### config.mk
export PLATFORM = asap7
export DESIGN_NAME = ts_sync_lock_detector_flat
export DESIGN_NICKNAME = d
export VERILOG_FILES = /design/src/rtl/ts_sync_lock_detector_if.sv /design/src/rtl/ts_sync_lock_detector.sv /design/src/flat_wrapper.sv
export SDC_FILE = /design/constraint.sdc
export NUM_CORES = 1
export LEC_CHECK = 0
export BUFFER_PORTS_ARGS = -buffer_cell BUFx2_ASAP7_75t_R
export CAP_MARGIN = 20
export CORE_MARGIN = 0.75
export CORE_UTILIZATION = 57
export CORNER = TC
export DETAILED_ROUTE_END_ITERATION = 10
export PLACE_DENSITY = 0.82
export SYNTH_ARGS = -nofsm -noshare
export SYNTH_HDL_FRONTEND = slang
export SYNTH_SLANG_ARGS = --single-unit
### constraint.sdc
# times in ps, capacitances in fF
create_clock -name clk -period 470 [get_ports clk]
set_clock_uncertainty 10 [all_clocks]
set_input_delay 94 -clock clk [delete_from_list [all_inputs] [get_ports clk]]
set_output_delay 94 -clock clk [all_outputs]
set_load 5 [all_outputs]
### src/rtl/ts_sync_lock_detector_if.sv
// Byte-stream bundle between the upstream FIFO/mux stage and the TS lock detector,
// including the detector's aligned output stream and its QoS counters.
interface ts_sync_lock_detector_if #(
   parameter int unsigned CNT_W = 16
);
   logic [9:0]       data_in;
   logic [7:0]       data_out;
   logic             valid_out;
   logic             pkt_start;
   logic             lock;
   logic [CNT_W-1:0] pkt_cnt;
   logic [CNT_W-1:0] sync_err_cnt;
   logic [CNT_W-1:0] lock_loss_cnt;

   modport master (
      output data_in,
      input  data_out, valid_out, pkt_start, lock,
      input  pkt_cnt, sync_err_cnt, lock_loss_cnt
   );

   modport slave (
      input  data_in,
      output data_out, valid_out, pkt_start, lock,
      output pkt_cnt, sync_err_cnt, lock_loss_cnt
   );
endinterface

### src/rtl/ts_sync_lock_detector.sv
// MPEG-2 TS packet alignment: acquires lock on SYNC_BYTE at PKT_LEN spacing, flywheels
// through corrupted sync bytes, emits aligned bytes with a packet-start strobe and QoS counters.
module ts_sync_lock_detector #(
   parameter int unsigned PKT_LEN    = 188,
   parameter logic [7:0]  SYNC_BYTE  = 8'h47,
   parameter int unsigned LOCK_CNT   = 3,
   parameter int unsigned UNLOCK_CNT = 3,
   parameter int unsigned CNT_W      = 16
) (
   input  logic                    clk,
   input  logic                    rst,
   ts_sync_lock_detector_if.slave  bus
);
   localparam int unsigned POS_W  = $clog2(PKT_LEN);
   localparam int unsigned HIT_W  = $clog2(LOCK_CNT + 1);
   localparam int unsigned MISS_W = $clog2(UNLOCK_CNT + 1);

   typedef enum logic [1:0] {SEARCH, VERIFY, LOCKED} state_t;

   state_t            state;
   logic [POS_W-1:0]  pos;
   logic [POS_W-1:0]  pos_next;
   logic [HIT_W-1:0]  hit;
   logic [MISS_W-1:0] miss;
   logic [7:0]        data_q;
   logic              valid_q;
   logic              start_q;
   logic              lock_q;
   logic [CNT_W-1:0]  pkt_cnt_q;
   logic [CNT_W-1:0]  sync_err_q;
   logic [CNT_W-1:0]  lock_loss_q;

   logic in_valid;
   logic is_sync;
   logic at_start;
   logic unused_sync_flag;

   // The upstream sync flag is advisory only; the byte compare decides.
   assign unused_sync_flag = bus.data_in[8];
   assign in_valid = bus.data_in[9];
   assign is_sync  = (bus.data_in[7:0] == SYNC_BYTE);
   assign at_start = (pos == '0);
   assign pos_next = (pos == POS_W'(PKT_LEN - 1)) ? '0 : pos + POS_W'(1);

   function automatic logic [CNT_W-1:0] sat_inc(input logic [CNT_W-1:0] v);
      return (&v) ? v : v + CNT_W'(1);
   endfunction

   always_ff @(posedge clk or posedge rst) begin
      if (rst) begin
         state       <= SEARCH;
         pos         <= '0;
         hit         <= '0;
         miss        <= '0;
         data_q      <= '0;
         valid_q     <= 1'b0;
         start_q     <= 1'b0;
         lock_q      <= 1'b0;
         pkt_cnt_q   <= '0;
         sync_err_q  <= '0;
         lock_loss_q <= '0;
      end else begin
         valid_q <= 1'b0;
         start_q <= 1'b0;
         if (in_valid) begin
            data_q <= bus.data_in[7:0];
            pos    <= pos_next;
            case (state)
               SEARCH: begin
                  if (is_sync) begin
                     state <= VERIFY;
                     hit   <= HIT_W'(1);
                     pos   <= POS_W'(1);
                  end else begin
                     pos <= '0;
                  end
               end
               VERIFY: begin
                  if (at_start) begin
                     if (!is_sync) begin
                        state <= SEARCH;
                        pos   <= '0;
                     end else if (hit == HIT_W'(LOCK_CNT - 1)) begin
                        state     <= LOCKED;
                        lock_q    <= 1'b1;
                        miss      <= '0;
                        pkt_cnt_q <= sat_inc(pkt_cnt_q);
                        valid_q   <= 1'b1;
                        start_q   <= 1'b1;
                     end else begin
                        hit <= hit + HIT_W'(1);
                     end
                  end
               end
               LOCKED: begin
                  valid_q <= 1'b1;
                  start_q <= at_start;
                  if (at_start) begin
                     if (is_sync) begin
                        miss      <= '0;
                        pkt_cnt_q <= sat_inc(pkt_cnt_q);
                     end else begin
                        sync_err_q <= sat_inc(sync_err_q);
                        // Final miss: the byte is suppressed and lock drops on the same edge.
                        if (miss == MISS_W'(UNLOCK_CNT - 1)) begin
                           state       <= SEARCH;
                           lock_q      <= 1'b0;
                           miss        <= '0;
                           pos         <= '0;
                           lock_loss_q <= sat_inc(lock_loss_q);
                           valid_q     <= 1'b0;
                           start_q     <= 1'b0;
                        end else begin
                           miss <= miss + MISS_W'(1);
                        end
                     end
                  end
               end
               default: begin
                  state <= SEARCH;
                  pos   <= '0;
               end
            endcase
         end
      end
   end

   assign bus.data_out      = data_q;
   assign bus.valid_out     = valid_q;
   assign bus.pkt_start     = start_q;
   assign bus.lock          = lock_q;
   assign bus.pkt_cnt       = pkt_cnt_q;
   assign bus.sync_err_cnt  = sync_err_q;
   assign bus.lock_loss_cnt = lock_loss_q;
endmodule

### src/flat_wrapper.sv
// flat-port wrapper written by rule: the top's interface ports become plain ports
module ts_sync_lock_detector_flat 
#(
   parameter int unsigned PKT_LEN    = 188,
   parameter logic [7:0]  SYNC_BYTE  = 8'h47,
   parameter int unsigned LOCK_CNT   = 3,
   parameter int unsigned UNLOCK_CNT = 3,
   parameter int unsigned CNT_W      = 16
)
  (clk, rst, bus_data_in, bus_data_out, bus_valid_out, bus_pkt_start, bus_lock, bus_pkt_cnt, bus_sync_err_cnt, bus_lock_loss_cnt);
  ts_sync_lock_detector_if #(.CNT_W(CNT_W)) bus_i ();
  input  logic clk;
  input  logic rst;
  input wire logic [$bits(bus_i.data_in)-1:0] bus_data_in;
  output wire logic [$bits(bus_i.data_out)-1:0] bus_data_out;
  output wire logic [$bits(bus_i.valid_out)-1:0] bus_valid_out;
  output wire logic [$bits(bus_i.pkt_start)-1:0] bus_pkt_start;
  output wire logic [$bits(bus_i.lock)-1:0] bus_lock;
  output wire logic [$bits(bus_i.pkt_cnt)-1:0] bus_pkt_cnt;
  output wire logic [$bits(bus_i.sync_err_cnt)-1:0] bus_sync_err_cnt;
  output wire logic [$bits(bus_i.lock_loss_cnt)-1:0] bus_lock_loss_cnt;
  assign bus_i.data_in = bus_data_in;
  assign bus_data_out = bus_i.data_out;
  assign bus_valid_out = bus_i.valid_out;
  assign bus_pkt_start = bus_i.pkt_start;
  assign bus_lock = bus_i.lock;
  assign bus_pkt_cnt = bus_i.pkt_cnt;
  assign bus_sync_err_cnt = bus_i.sync_err_cnt;
  assign bus_lock_loss_cnt = bus_i.lock_loss_cnt;
  ts_sync_lock_detector #(.PKT_LEN(PKT_LEN), .SYNC_BYTE(SYNC_BYTE), .LOCK_CNT(LOCK_CNT), .UNLOCK_CNT(UNLOCK_CNT), .CNT_W(CNT_W)) u_core (.clk(clk), .rst(rst), .bus(bus_i));
endmodule
### asap7_excerpts/config.mk
# Some lines of asap7/config.mk
# A value set with ?= is a default, which the design's own settings replace.
export DONT_USE_CELLS          = *x1p*_ASAP7* *xp*_ASAP7*
export DONT_USE_CELLS          += SDF* ICG*
export IO_PLACER_H             ?= M4
export IO_PLACER_V             ?= M5
export MIN_ROUTING_LAYER       ?= M2
export MIN_CLK_ROUTING_LAYER   ?= M4
export MAX_ROUTING_LAYER       ?= M7
### asap7_excerpts/tech.lef
# Some lines of asap7/lef/asap7_tech_1x_201209.lef
LAYER M1
  TYPE ROUTING ;
  DIRECTION VERTICAL ;
  PITCH 0.036 ;
  WIDTH 0.018 ;
END M1
LAYER M2
  TYPE ROUTING ;
  DIRECTION HORIZONTAL ;
  WIDTH 0.018 ;
  PITCH 0.045 0.036 ;
END M2
LAYER M3
  TYPE ROUTING ;
  DIRECTION VERTICAL ;
  PITCH 0.036 ;
  WIDTH 0.018 ;
END M3
LAYER M4
  TYPE ROUTING ;
  DIRECTION HORIZONTAL ;
  PITCH 0.048 ;
  WIDTH 0.024 ;
END M4
LAYER M5
  TYPE ROUTING ;
  DIRECTION VERTICAL ;
  PITCH 0.048 ;
  WIDTH 0.024 ;
END M5
LAYER M6
  TYPE ROUTING ;
  DIRECTION HORIZONTAL ;
  PITCH 0.064 ;
  WIDTH 0.032 ;
END M6
LAYER M7
  TYPE ROUTING ;
  DIRECTION VERTICAL ;
  PITCH 0.064 ;
  WIDTH 0.032 ;
  TYPE ROUTING ;
  DIRECTION VERTICAL ;
END M7
# Some lines of asap7/lef/asap7sc7p5t_28_R_1x_220121a.lef
SITE asap7sc7p5t
  CLASS CORE ;
  SIZE 0.054 BY 0.270 ;
END asap7sc7p5t
### asap7_excerpts/setRC.tcl
# Some lines of asap7/setRC.tcl
# kohm/um and fF/um, for estimates until the routed wires are extracted.
set_layer_rc -layer M2 -resistance 4.62311E-02 -capacitance 1.84542E-01
set_layer_rc -layer M3 -resistance 3.63251E-02 -capacitance 1.53955E-01
set_layer_rc -layer M4 -resistance 2.03083E-02 -capacitance 1.89434E-01
set_layer_rc -layer M5 -resistance 1.93005E-02 -capacitance 1.71593E-01
set_layer_rc -layer M6 -resistance 1.18619E-02 -capacitance 1.76146E-01
set_layer_rc -layer M7 -resistance 1.25311E-02 -capacitance 1.47030E-01
set_wire_rc -signal -resistance 3.23151E-02 -capacitance 1.73323E-01
set_wire_rc -clock -resistance 5.13971E-02 -capacitance 1.44549E-01
### asap7_excerpts/cells.lib
/* Parts of the Liberty data used for synthesis and timing (excerpt, values as in the source).
   Cells: for some kinds of gate, the type with the most total area after synthesis (run 1). Some
   cells of the worst setup path after synthesis (run 1) are included. Some of that path's arcs have
   their delay table, in full. All files have the units and conditions of the first. Everything else
   is left out. */
/* asap7/lib/NLDM/asap7sc7p5t_INVBUF_RVT_TT_nldm_220122.lib.gz */
library (asap7sc7p5t_INVBUF_RVT_TT_nldm_211120) {
  delay_model : table_lookup;
  capacitive_load_unit (1,ff);
  leakage_power_unit : "1pW";
  time_unit : "1ps";
  voltage_unit : "1V";
  nom_temperature : 25;
  nom_voltage : 0.7;
  operating_conditions (PVT_0P7V_25C) {
    process : 1;
    temperature : 25;
    voltage : 0.7;
  }
  lu_table_template (delay_template_7x7_x1) {
    variable_1 : input_net_transition;
    variable_2 : total_output_net_capacitance;
  }
  cell (INVx1_ASAP7_75t_R) {
    area : 0.04374;
    leakage_power () {
      value : 51.1588;
    }
    pin (Y) {
      direction : output;
      function : "!A";
      timing () {
        related_pin : "A";
        timing_sense : negative_unate;
        timing_type : combinational;
        cell_rise (delay_template_7x7_x1) {
          index_1 ("5, 10, 20, 40, 80, 160, 320");
          index_2 ("0.72, 1.44, 2.88, 5.76, 11.52, 23.04, 46.08");
          values ( \
            "6.90715, 9.84125, 15.5755, 26.9756, 49.6911, 95.0852, 185.841", \
            "8.69936, 11.6159, 17.3129, 28.738, 51.4415, 96.774, 187.526", \
            "11.5932, 15.2686, 21.1646, 32.4575, 55.0418, 100.506, 191.151", \
            "15.6899, 20.6986, 28.2361, 39.9619, 62.513, 107.798, 198.791", \
            "21.0838, 28.1233, 38.7407, 54.3196, 77.9532, 123.03, 213.516", \
            "28.5652, 38.3047, 53.061, 74.7708, 106.1, 154.007, 243.749", \
            "38.8422, 52.0426, 72.259, 102.852, 146.785, 210.057, 305.864" \
          );
        }
      }
    }
    pin (A) {
      direction : input;
      capacitance : 0.619928;
    }
  }
}
/* asap7/lib/NLDM/asap7sc7p5t_SEQ_RVT_TT_nldm_220123.lib */
library (asap7sc7p5t_SEQ_RVT_TT_nldm_220123) {
  cell (DFFASRHQNx1_ASAP7_75t_R) {
    area : 0.37908;
    leakage_power () {
      value : 288.555;
    }
    pin (QN) {
      direction : output;
      function : "IQN";
    }
    pin (CLK) {
      direction : input;
      capacitance : 0.462899;
    }
    pin (D) {
      direction : input;
      capacitance : 0.561679;
    }
    pin (RESETN) {
      direction : input;
      capacitance : 0.73979;
    }
    pin (SETN) {
      direction : input;
      capacitance : 1.07945;
    }
    ff (IQN,IQNN) {
      clear : "!SETN";
      clocked_on : "CLK";
      next_state : "!D";
      preset : "!RESETN";
    }
  }
}
/* asap7/lib/NLDM/asap7sc7p5t_SIMPLE_RVT_TT_nldm_211120.lib.gz */
library (asap7sc7p5t_SIMPLE_RVT_TT_nldm_211120) {
  lu_table_template (delay_template_7x7_x1) {
    variable_1 : input_net_transition;
    variable_2 : total_output_net_capacitance;
  }
  cell (AND5x1_ASAP7_75t_R) {
    area : 0.11664;
    pin (Y) {
      direction : output;
      function : "(A * B * C * D * E)";
      timing () {
        related_pin : "C";
        timing_sense : positive_unate;
        timing_type : combinational;
        cell_rise (delay_template_7x7_x1) {
          index_1 ("5, 10, 20, 40, 80, 160, 320");
          index_2 ("5.76, 11.52, 23.04, 46.08, 92.16, 184.32, 368.64");
          values ( \
            "59.0264, 82.5559, 128.22, 219.086, 400.656, 763.605, 1489.53", \
            "60.15, 83.6899, 129.354, 220.21, 401.786, 764.723, 1490.66", \
            "62.0912, 85.6268, 131.294, 222.153, 403.737, 766.812, 1492.61", \
            "65.6967, 89.2544, 134.928, 225.783, 407.372, 770.448, 1496.25", \
            "71.9429, 95.6734, 141.4, 232.275, 413.845, 776.784, 1502.72", \
            "81.0108, 104.961, 150.997, 241.989, 423.517, 786.554, 1512.4", \
            "93.1115, 117.179, 163.246, 254.688, 436.609, 799.393, 1525.24" \
          );
        }
      }
    }
    pin (A) {
      direction : input;
      capacitance : 0.515454;
    }
    pin (B) {
      direction : input;
      capacitance : 0.467662;
    }
    pin (C) {
      direction : input;
      capacitance : 0.466734;
    }
    pin (D) {
      direction : input;
      capacitance : 0.468173;
    }
    pin (E) {
      direction : input;
      capacitance : 0.505024;
    }
  }
  cell (XNOR2x2_ASAP7_75t_R) {
    area : 0.16038;
    leakage_power () {
      value : 236.537;
    }
    pin (Y) {
      direction : output;
      function : "(A * B) + (!A * !B)";
    }
    pin (A) {
      direction : input;
      capacitance : 0.972655;
    }
    pin (B) {
      direction : input;
      capacitance : 0.940348;
    }
  }
}
---- The excerpt's cells in the synthesized netlist (run 1) ----
instances and area
  cell                           count  total area (µm²)
  DFFASRHQNx1                    73     27.673
  XNOR2x2                        24     3.849
  INVx1                          77     3.368
  AND5x1                         3      0.350
  types not in the excerpt (27)  203    20.572
  all cells                      380    55.812

---- Cell delays on the worst setup path before layout (run 1) ----
Ideal clock, no wire load.
start of the path
  kind .................................... input port to flip-flop
  arrival at the input port ............... 94.0 ps
arc by arc
  cell     timing arc  transitions  input transition (ps)  load (fF)  cell delay (ps)
  INVx1    A->Y        fall->rise   0.0                    1.54       8.5
  AND4x1   C->Y        rise->rise   15.2                   2.87       42.2
  AND5x1   C->Y        rise->rise   32.8                   4.50       59.3
  OA21x2   A1->Y       rise->rise   48.8                   1.04       32.1
  BUFx2    A->Y        rise->rise   11.5                   5.55       28.4
  AND4x2   D->Y        rise->rise   28.0                   2.64       43.4
  XNOR2x1  B->Y        rise->rise   23.1                   0.56       23.0
end of the path
  arrival time ............................ 330.8 ps
  required time ........................... 431.7 ps
  setup slack ............................. 100.9 ps

==> results of run 1 <==
==> sequential cells by signal, summed over array words and instances (netlist names) <==
signal                    flops
u_core.bus.data_out           8
u_core.bus.lock               1
u_core.bus.lock_loss_cnt     16
u_core.bus.pkt_cnt           16
u_core.bus.pkt_start          1
u_core.bus.sync_err_cnt      16
u_core.bus.valid_out          1
u_core.hit                    2
u_core.miss                   2
u_core.pos                    8
u_core.state                  2
==> synthesized netlist by cell type <==
cell	n
AOI211x1	1
BUFx2	7
AO21x1	7
TIEHIx1	1
AND5x1	3
NAND3x1	2
AO221x1	1
AND3x2	2
OR2x2	7
BUFx6f	1
XNOR2x1	9
AOI21x1	7
OA211x2	1
DFFASRHQNx1	73
OR3x1	26
BUFx3	1
AND4x2	1
XNOR2x2	24
INVx1	77
OAI22x1	1
AND3x1	15
OR5x1	8
AND2x2	14
NAND2x1	20
OA21x2	20
AND4x1	11
OR4x1	20
OA31x2	1
NOR2x1	8
XOR2x2	1
OAI21x1	10
==> per-stage QoR <==
stage          setup WS (ps)  instance area (µm²)
2_1_floorplan            101                 59.0
3_3_place_gp            81.9                 65.6
3_5_place_dp            81.4                 65.6
4_1_cts                 73.3                 67.1
5_1_grt                 63.5                 67.1
6_report                73.0                 67.1
==> cells by family after synthesis <==
group           synth area share
buf+inv                   0.0737
flops                      0.496
compound gates            0.0974
other cells             0.000784
xor+xnor                   0.100
simple gates               0.232
==> metal layers <==
metal  global-route usage  wire, µm  up-vias
M2                  0.208       321     2059
M6                      0         0        0
M7                      0         0        -
M1                      -         -     1456
M4                 0.0291        89       55
M3                  0.183       462      217
M5                 0.0318        39        0
==> power breakdown <==
part           leakage (nW)  internal, W  total (W)  switching, W
registers              12.5     0.000128   0.000129   0.000000988
clock network          1.77    0.0000472   0.000111     0.0000640
logic                  40.4   0.00000639  0.0000230     0.0000166
total                  54.6     0.000181   0.000263     0.0000815
==> path summary, 6_finish.rpt <==
| path | to | from | cells after the start |
|---|---|---|---|
| min | u_core.bus.data_out[0]$_DFFE_PP0P_ | bus_data_in[0] | 2 |
| min in group asynchronous | u_core.bus.pkt_cnt[11]$_DFFE_PP0P_ | rst | 2 |
| min reg2reg | u_core.bus.lock_loss_cnt[11]$_DFFE_PP0P_ | u_core.bus.lock_loss_cnt[11]$_DFFE_PP0P_ | 1 |
| max | u_core.bus.sync_err_cnt[13]$_DFFE_PP0P_ | u_core.bus.sync_err_cnt[0]$_DFFE_PP0P_ | 6 |
| max in group asynchronous | u_core.pos[6]$_DFFE_PP0P_ | rst | 3 |
| max reg2reg | u_core.bus.sync_err_cnt[13]$_DFFE_PP0P_ | u_core.bus.sync_err_cnt[0]$_DFFE_PP0P_ | 6 |
==> layout make-up <==
cell class	count	area, µm²
fillers	528	29.0
flip-flops and latches	73	27.7
multi-input cells	220	24.0
repair buffers	71	5.26
inverters	77	3.38
tie cells	73	3.19
well taps	72	2.10
clock buffers	12	1.24
clock inverters	3	0.262
==> run metrics, run 1 <==
Slowest Stage Delay on Critical Path 84 ps; final setup vio count 0; P&R area growth vs syn 20.2%; Worst path slowest cell DFFASRHQNx1; Pwr Total 0.000263 W; min cycle time layout 397 ps; DR pass1 iterations 6; Synth Area per Inst 0.147 µm²; ranking of synthesized cells by area DFFASRHQNx1 50%, XNOR2x2 6.9%, INVx1 6.0%; Required @ worst endpoint 508 ps; post-route insts no fill 601; Max Cap Viol 0; Pleak 54.6 nW; post-synth top area cell DFFASRHQNx1; CTS buffer count 9; post-DR wirelength/cell 1.52 µm; number of vias in the routed layout about 3800; first-pass GRT wire length 1550 µm; clock tree buffer depth 2; pwr/cell area 3920 mW/mm²; GRT Resource Usage Total 0.0919; crit share post-route 0.845; H-tree depth 3; Worst-path clk slew 37 ps; Hold Fails Final Rpt 0; Die Wd 11.4 µm; Slew headroom 0.519; kind of critical path reg2reg; clock latency on the worst-skew pair 65 ps; commonest non-fill, non-tap cell in the layout BUFx2; final core occ 0.699; RSZ-0062 raised after global routing false; TritonCTS clock tree done; # port buffers between 60 and 70; worst path bufs/invs 0; Cells after DPL about 590; Cells after Synth 380; dpl hpwl 687 µm; vias in the first global route roughly 3600; Vias/cell 6.30; CP startpoint kind flop; post-synth cell types 31; crit path max fanout 15; Rows 36; cts repair resizes 0; Worst Hold Class in2reg; CTS root buf BUFx2; DRC Markers 0; fmax 2520 MHz; GRT overflow 0; largest net degree at the start of global routing 41; mapped cell area 55.8 µm²; worst path cell trace OR4x1 > OR4x1 > OR3x1 > OAI21x1 > OR5x1 > XNOR2x2; RePlAce Congestion roughly 0.54; Hold WS 36.1 ps; final wirelength a little over 900 µm; Worst Max-Slew Pin Slew around 150 ps; status completed; synthesized flop and latch total 73; die height 11.4 µm; initial core utilization 0.581; top cell type's share of synthesized area 0.496; clock sink total 73; critical path arrival 435 ps; Hold Buf Count CTS 0; share of layout cells above drive strength 1 0.299; Reg2Reg Setup Slack 73 ps; synthesis warning total 1; most used cell, CP OR4x1; commonest non-fill, non-tap cells in the layout 78 x BUFx2, 76 x INVx1, 73 x DFFASRHQNx1, 73 x TIEHIx1, 26 x OR3x1; n_diodes 0; 1st-iter DRT viols 130; Die Area 130 µm²; Critical Path Sink Type flop; setup bufs post-CTS 0; sequential area share after synthesis 0.496; Final ANT Viol Nets 0; Final #Nets 537; Crit path max-delay family simple AND/OR/NAND/NOR gates; Slew Viols, Final 0; Post-Route Setup TNS 0 ps; IO Count 71; VDD IR max 1.55 mV; CORE AREA 96.1 µm²
No activity file was read; power rests on OpenSTA's default activity.
==> inputs of run 2 (changes only) <==
--- a/config.mk
+++ b/config.mk
@@ -5,13 +5,14 @@
 export SDC_FILE = /design/constraint.sdc
 export NUM_CORES = 1
 export LEC_CHECK = 0
+export ABC_AREA = 1
 export BUFFER_PORTS_ARGS = -buffer_cell BUFx2_ASAP7_75t_R
 export CAP_MARGIN = 20
 export CORE_MARGIN = 0.75
-export CORE_UTILIZATION = 57
+export CORE_UTILIZATION = 53
 export CORNER = TC
 export DETAILED_ROUTE_END_ITERATION = 10
-export PLACE_DENSITY = 0.82
+export PLACE_DENSITY = 0.78
 export SYNTH_ARGS = -nofsm -noshare
 export SYNTH_HDL_FRONTEND = slang
 export SYNTH_SLANG_ARGS = --single-unit
==> constraint.sdc (replaced) <==
# times in ps, capacitances in fF
create_clock -name clk -period 345 [get_ports clk]
set_clock_uncertainty 10 [all_clocks]
set_input_delay 69 -clock clk [delete_from_list [all_inputs] [get_ports clk]]
set_output_delay 69 -clock clk [all_outputs]
set_load 5 [all_outputs]
==> run metrics, run 2 <==
status completed; Required @ worst endpoint 384 ps; Rows 42; mapped cell area a little over 70 µm²; Slew Viols, Final 0; pre-CTS setup slack 10.0 ps; dpl hpwl 910 µm; most common flop cell mapped by yosys DFFASRHQNx1; Worst Hold Class in2reg; worst path cell trace NOR2x2 > NAND2x2 > NOR2x2 > NAND2x2 > NOR3x2 > NAND2x1 > OAI21x1 > BUFx6f > XOR2x2; Vias/cell 6.10; Sw Pwr approximately 0.00028 W; clock latency on the worst-skew pair approximately 63 ps; worst path bufs/invs 1; synthesized flop and latch total 73; crit path max fanout 12; Hold Fails Final Rpt 0; commonest non-fill, non-tap cells in the layout 88 x INVx1, 73 x DFFASRHQNx1, 73 x TIEHIx1; main combinational cell family by area after synthesis simple AND/OR/NAND/NOR gates; CTS root buf BUFx4; adder-cell share of the synthesized area 0; H-tree depth 3; clock share of power 0.261; final wirelength 1170 µm; die height approximately 13 µm; 1st-iter DRT viols 56; fraction of registers with async set/reset 1.00; vias in the first global route 4586; Die Area 173 µm²; Final ANT Viol Nets 0; Slowest Stage Delay on Critical Path roughly 76 ps; switching portion of total power 0.415; CORE AREA 132 µm²; Reg area 27.7 µm²; VDD IR max 2.81 mV; Pint 0.000389 W; XOR/XNOR Fraction of Synth Area 0.0892; Slew headroom 0.595; FILL cells 711; GRT overflow 0; Worst Max-Slew Pin Slew 130 ps; Final #Nets between 600 and 700; kind of critical path reg2reg; IO Count 71; synthesis warning total 1; initial core utilization 0.546; multi-input logic area a little under 40 µm²; Post-Route Setup TNS 0 ps; share of layout cells above drive strength 1 0.309; commonest non-fill, non-tap cell in the layout INVx1; Compound-Gate Fraction of Synth Area 0.156; Cells after Synth around 520; Hold WS 16.0 ps; Pwr Total 0.000666 W; Setup WS post-layout 17.5 ps; crit share post-route 0.949; DR pass1 iterations 3; top cell type's share of synthesized area 0.385; TritonCTS clock tree done; most numerous cell in the Yosys netlist INVx1; clock tree buffer depth 2; Seq pwr share 0.342; Worst-path clk slew 22 ps; Die Wd 13.1 µm; Max Cap Viol 0; DRC Markers 0; sequential area share after synthesis 0.385; Critical Path Sink Type flop; CP startpoint kind flop; RSZ-0062 raised after global routing false; post-synthesis simple-gate area fraction 0.287; n_diodes 0; pwr/cell area 7770 mW/mm²; number of vias in the routed layout approximately 4700; Pleak 68.4 nW; Synth Area per Inst 0.138 µm²; final setup vio count 0; min cycle time layout approximately 330 ps; ranking of synthesized cells by area DFFASRHQNx1 38%, XOR2x2 8.3%, OAI21x1 8.1%; post-DR wirelength/cell between 1.5 and 2 µm; first-pass GRT wire length 2010 µm; post-synth top area cell DFFASRHQNx1; Worst path slowest cell DFFASRHQNx1; RePlAce Congestion 0.551; P&R area growth vs syn 19.2%; largest net degree at the start of global routing between 70 and 80; post-synth cell types 35; Synth top cells by count 89 x INVx1, 73 x DFFASRHQNx1, 62 x NAND2x1, 52 x NOR2x1, 50 x OAI21x1; CTS buffer count 9; Crit path max-delay family simple AND/OR/NAND/NOR gates; clock sink total between 70 and 80; fmax 3050 MHz; critical path arrival ~370 ps; Comb pwr share 0.396; # port buffers 69; GRT Resource Usage Total 0.0871
## run 2: cell types whose count changed after synthesis, sizes merged, moves of 8 or more
cell / previous run / this run
OR5: 8 / 0
INV: 77 / 103
OR4: 20 / 3
NAND3: 2 / 11
OR3: 26 / 4
NOR2: 8 / 59
NAND2: 20 / 76
XOR2: 1 / 37
OAI21: 10 / 50
AO21: 7 / 24
XNOR2: 33 / 3
AOI21: 7 / 17
OA21: 20 / 5
## run 2: logic make-up after synthesis
kind of cell,Yosys count
other,1
AND/OR/NAND/NOR,193
buffers and inverters,113
XOR/XNOR,40
AO/OA/AOI/OAI,101
flip-flops,73
## run 2: power by group through the flow
stage	clock network [W]	logic, W	registers, W
after global placement	0	0.000257	0.000233
after floorplan	0	0.000210	0.000234
after global routing	0.000186	0.000277	0.000230
after detailed placement	0	0.000261	0.000234
final	0.000174	0.000264	0.000228
after CTS	0.000178	0.000261	0.000228
## run 2: final cells by class
type,instances,area share
multi-input combinational,334,0.448
sequential,73,0.323
timing repair buffer,93,0.0866
inverter,103,0.0556
tie,73,0.0373
tap,84,0.0286
clock buffer,15,0.0197
clock inverter,1,0.00102
## run 2: final timing paths
| kind | slack [ps] | depth (start not counted) | to | startpoint |
|---|---|---|---|---|
| worst max-delay path | 17 | 9 | u_core.bus.lock_loss_cnt[0]$_DFFE_PP0P_ | u_core.bus.lock_loss_cnt[1]$_DFFE_PP0P_ |
| worst min-delay path | 16 | 2 | u_core.bus.data_out[7]$_DFFE_PP0P_ | bus_data_in[7] |
| worst max register to register | 17 | 9 | u_core.bus.lock_loss_cnt[0]$_DFFE_PP0P_ | u_core.bus.lock_loss_cnt[1]$_DFFE_PP0P_ |
| worst min register to register | 50 | 1 | u_core.bus.lock_loss_cnt[14]$_DFFE_PP0P_ | u_core.bus.lock_loss_cnt[14]$_DFFE_PP0P_ |
| max in group asynchronous | 256 | 3 | u_core.bus.lock_loss_cnt[5]$_DFFE_PP0P_ | rst |
| min in group asynchronous | 26 | 3 | u_core.bus.lock_loss_cnt[9]$_DFFE_PP0P_ | rst |
## run 2: metrics by stage
step | cells | area [µm²] | utilization
CTS | 773 | 85.2 | 0.648
detailed placement | 757 | 83.5 | 0.634
finish | 776 | 85.7 | 0.651
floorplan | 593 | 75.1 | -
global route | 776 | 85.7 | 0.651
global placement | 757 | 83.5 | 0.634
## run 2: metal layers
layer | routed length [µm] | track usage | vias to the layer above | share of wire
M7 | 0 | 0 | - | 0
M6 | 0 | 0 | 0 | 0
M5 | 34 | 0.0313 | 0 | 0.029
M4 | 70 | 0.0237 | 42 | 0.060
M3 | 618 | 0.186 | 184 | 0.53
M2 | 443 | 0.184 | 2644 | 0.38
M1 | - | - | 1867 | -
## run 2: timing repair
| action | in CTS | in global routing |
|---|---|---|
| setup buffers | 0 | 3 |
| hold endpoints to repair | 0 | 0 |
| setup endpoints to repair | 0 | 12 |
| resized for setup | 0 | 1 |
| hold buffers | 0 | 0 |
==> inputs of run 3 (changes only) <==
--- a/config.mk
+++ b/config.mk
@@ -8,6 +8,7 @@
 export ABC_AREA = 1
 export BUFFER_PORTS_ARGS = -buffer_cell BUFx2_ASAP7_75t_R
 export CAP_MARGIN = 20
+export CORE_ASPECT_RATIO = 1.4
 export CORE_MARGIN = 0.75
 export CORE_UTILIZATION = 53
 export CORNER = TC
==> run metrics, run 3 (synthesized netlist as in run 2, its figures left out) <==
largest net degree at the start of global routing 48; Die Wd 11.3 µm; post-DR wirelength/cell about 1.5 µm; RSZ-0062 raised after global routing false; GRT Resource Usage Total 0.0914; Hold Buf Count CTS 0; Critical Path Sink Type flop; pwr/cell area 7820 mW/mm²; n_diodes 0; Slew headroom 0.614; FILL cells 736; initial core utilization 0.542; CTS root buf BUFx4; Hold Fails Final Rpt 0; Die Area 173 µm²; first-pass GRT wire length roughly 2100 µm; clock sink total 73; final wirelength 1200 µm; CP startpoint kind flop; clock tree buffer depth 2; M4 Wirelength 69 µm; crit path max fanout 7; clock latency on the worst-skew pair about 64 ps; Final ANT Viol Nets 0; P&R area growth vs syn 20.5%; DR pass1 iterations 2; die height 15.3 µm; VDD IR max approximately 4.3 mV; final core occ 0.653; Slew Viols, Final 0; Worst-path clk slew ~26 ps; M2 WL 416 µm; critical path arrival ~370 ps; vias in the first global route 4768; 1st-iter DRT viols 81; TritonCTS clock tree done; kind of critical path reg2reg; # port buffers 69; Vias/cell 5.90; share of layout cells above drive strength 1 0.313; Post-Route Setup TNS 0 ps; number of vias in the routed layout around 4700; Pleak 69.3 nW; Max Cap Viol 0; RePlAce Congestion approximately 0.53; final setup vio count 0; Final #Nets between 700 and 800; crit share post-route 0.965; Worst Max-Slew Pin Slew about 120 ps; Rows 50; CTS buffer count 9; min cycle time layout 333 ps; Required @ worst endpoint 379 ps; CORE AREA 133 µm²; dpl hpwl 960 µm; IO Count 71; status completed; fmax 3000 MHz; commonest non-fill, non-tap cells in the layout 88 x INVx1, 73 x DFFASRHQNx1, 73 x TIEHIx1; commonest non-fill, non-tap cell in the layout INVx1; H-tree depth 3; GRT overflow 0; DRC Markers 0; DR WL M3 between 600 and 700 µm; Worst Hold Class in2reg
## run 3: changes by cell type in the layout (fill, tap and decap cells not counted)
cell / change
BUFx10: +2
INVx3: +2
BUFx3: +5
BUFx6f: -2
BUFx2: -3
## run 3: worst paths after layout
kind                                                               start                                       end  slack [ps]  cells past startpoint
worst max-delay path                           u_core.hit[0]$_DFFE_PP0P_        u_core.bus.pkt_cnt[14]$_DFFE_PP0P_          12                     10
worst min-delay path                                      bus_data_in[5]        u_core.bus.data_out[5]$_DFFE_PP0P_          15                      2
min in group asynchronous                                            rst    u_core.bus.sync_err_cnt[3]$_DFFE_PP0P_          18                      2
worst min register to register  u_core.bus.lock_loss_cnt[14]$_DFFE_PP0P_  u_core.bus.lock_loss_cnt[14]$_DFFE_PP0P_          47                      1
worst max register to register                 u_core.hit[0]$_DFFE_PP0P_        u_core.bus.pkt_cnt[14]$_DFFE_PP0P_          12                     10
max in group asynchronous                                            rst                 u_core.pos[1]$_DFFE_PP0P_         205                      3
## run 3: critical path, stage by stage, from the launching register on
cell and delay [ps]:
DFFASRHQNx1 75, INVx1 23, NOR2x1 31, INVx1 24, NOR2x1 17, NAND2x1 14, AOI21x1 18, NAND3x1 36
BUFx3 37, OAI21x1 15, OAI21x1 11
## run 3: through the flow
step                      std cells  area (µm²)  total power [W]  setup slack [ps]  hold slack [ps]
after floorplan                 593        75.1         0.000444              25.4             46.2
after global routing            796        86.6         0.000704             0.170             12.0
final                           796        86.6         0.000678              12.0             14.9
after detailed placement        778        84.4         0.000496              5.95             48.8
after global placement          778        84.4         0.000492              9.00             48.2
after CTS                       794        86.3         0.000678              6.34             13.5
## run 3: cell type report
cell class	instances	area [µm²]	share of cell area
inverter	103	4.77	0.0550
tie	73	3.19	0.0369
sequential	73	27.7	0.319
clock inverter	3	0.233	0.00269
clock buffer	13	1.68	0.0194
timing repair buffer	97	7.77	0.0897
multi-input combinational	334	38.4	0.443
tap	100	2.92	0.0337
## run 3: what timing repair did
| item | CTS | global route |
|---|---|---|
| setup buffers | 0 | 2 |
| endpoints found under the hold margin | 0 | 0 |
| endpoints found under the setup margin | 0 | 13 |
| gates resized for setup | 0 | 1 |
## run 3: layer usage
metal / GRT usage / up-vias / part of all wire
M3: 0.206 / 174 / 0.56
M5: 0.0337 / 0 / 0.033
M7: 0 / - / 0
M1: - / 1874 / -
M2: 0.184 / 2607 / 0.35
M6: 0 / 0 / 0
M4: 0.0181 / 44 / 0.058
## run 3: power by group
part           switching, W  leakage (nW)  total [W]  internal (W)
logic              0.000166          55.5   0.000266      0.000100
registers         0.0000249          11.4   0.000227      0.000203
clock network     0.0000901          2.42   0.000184     0.0000939
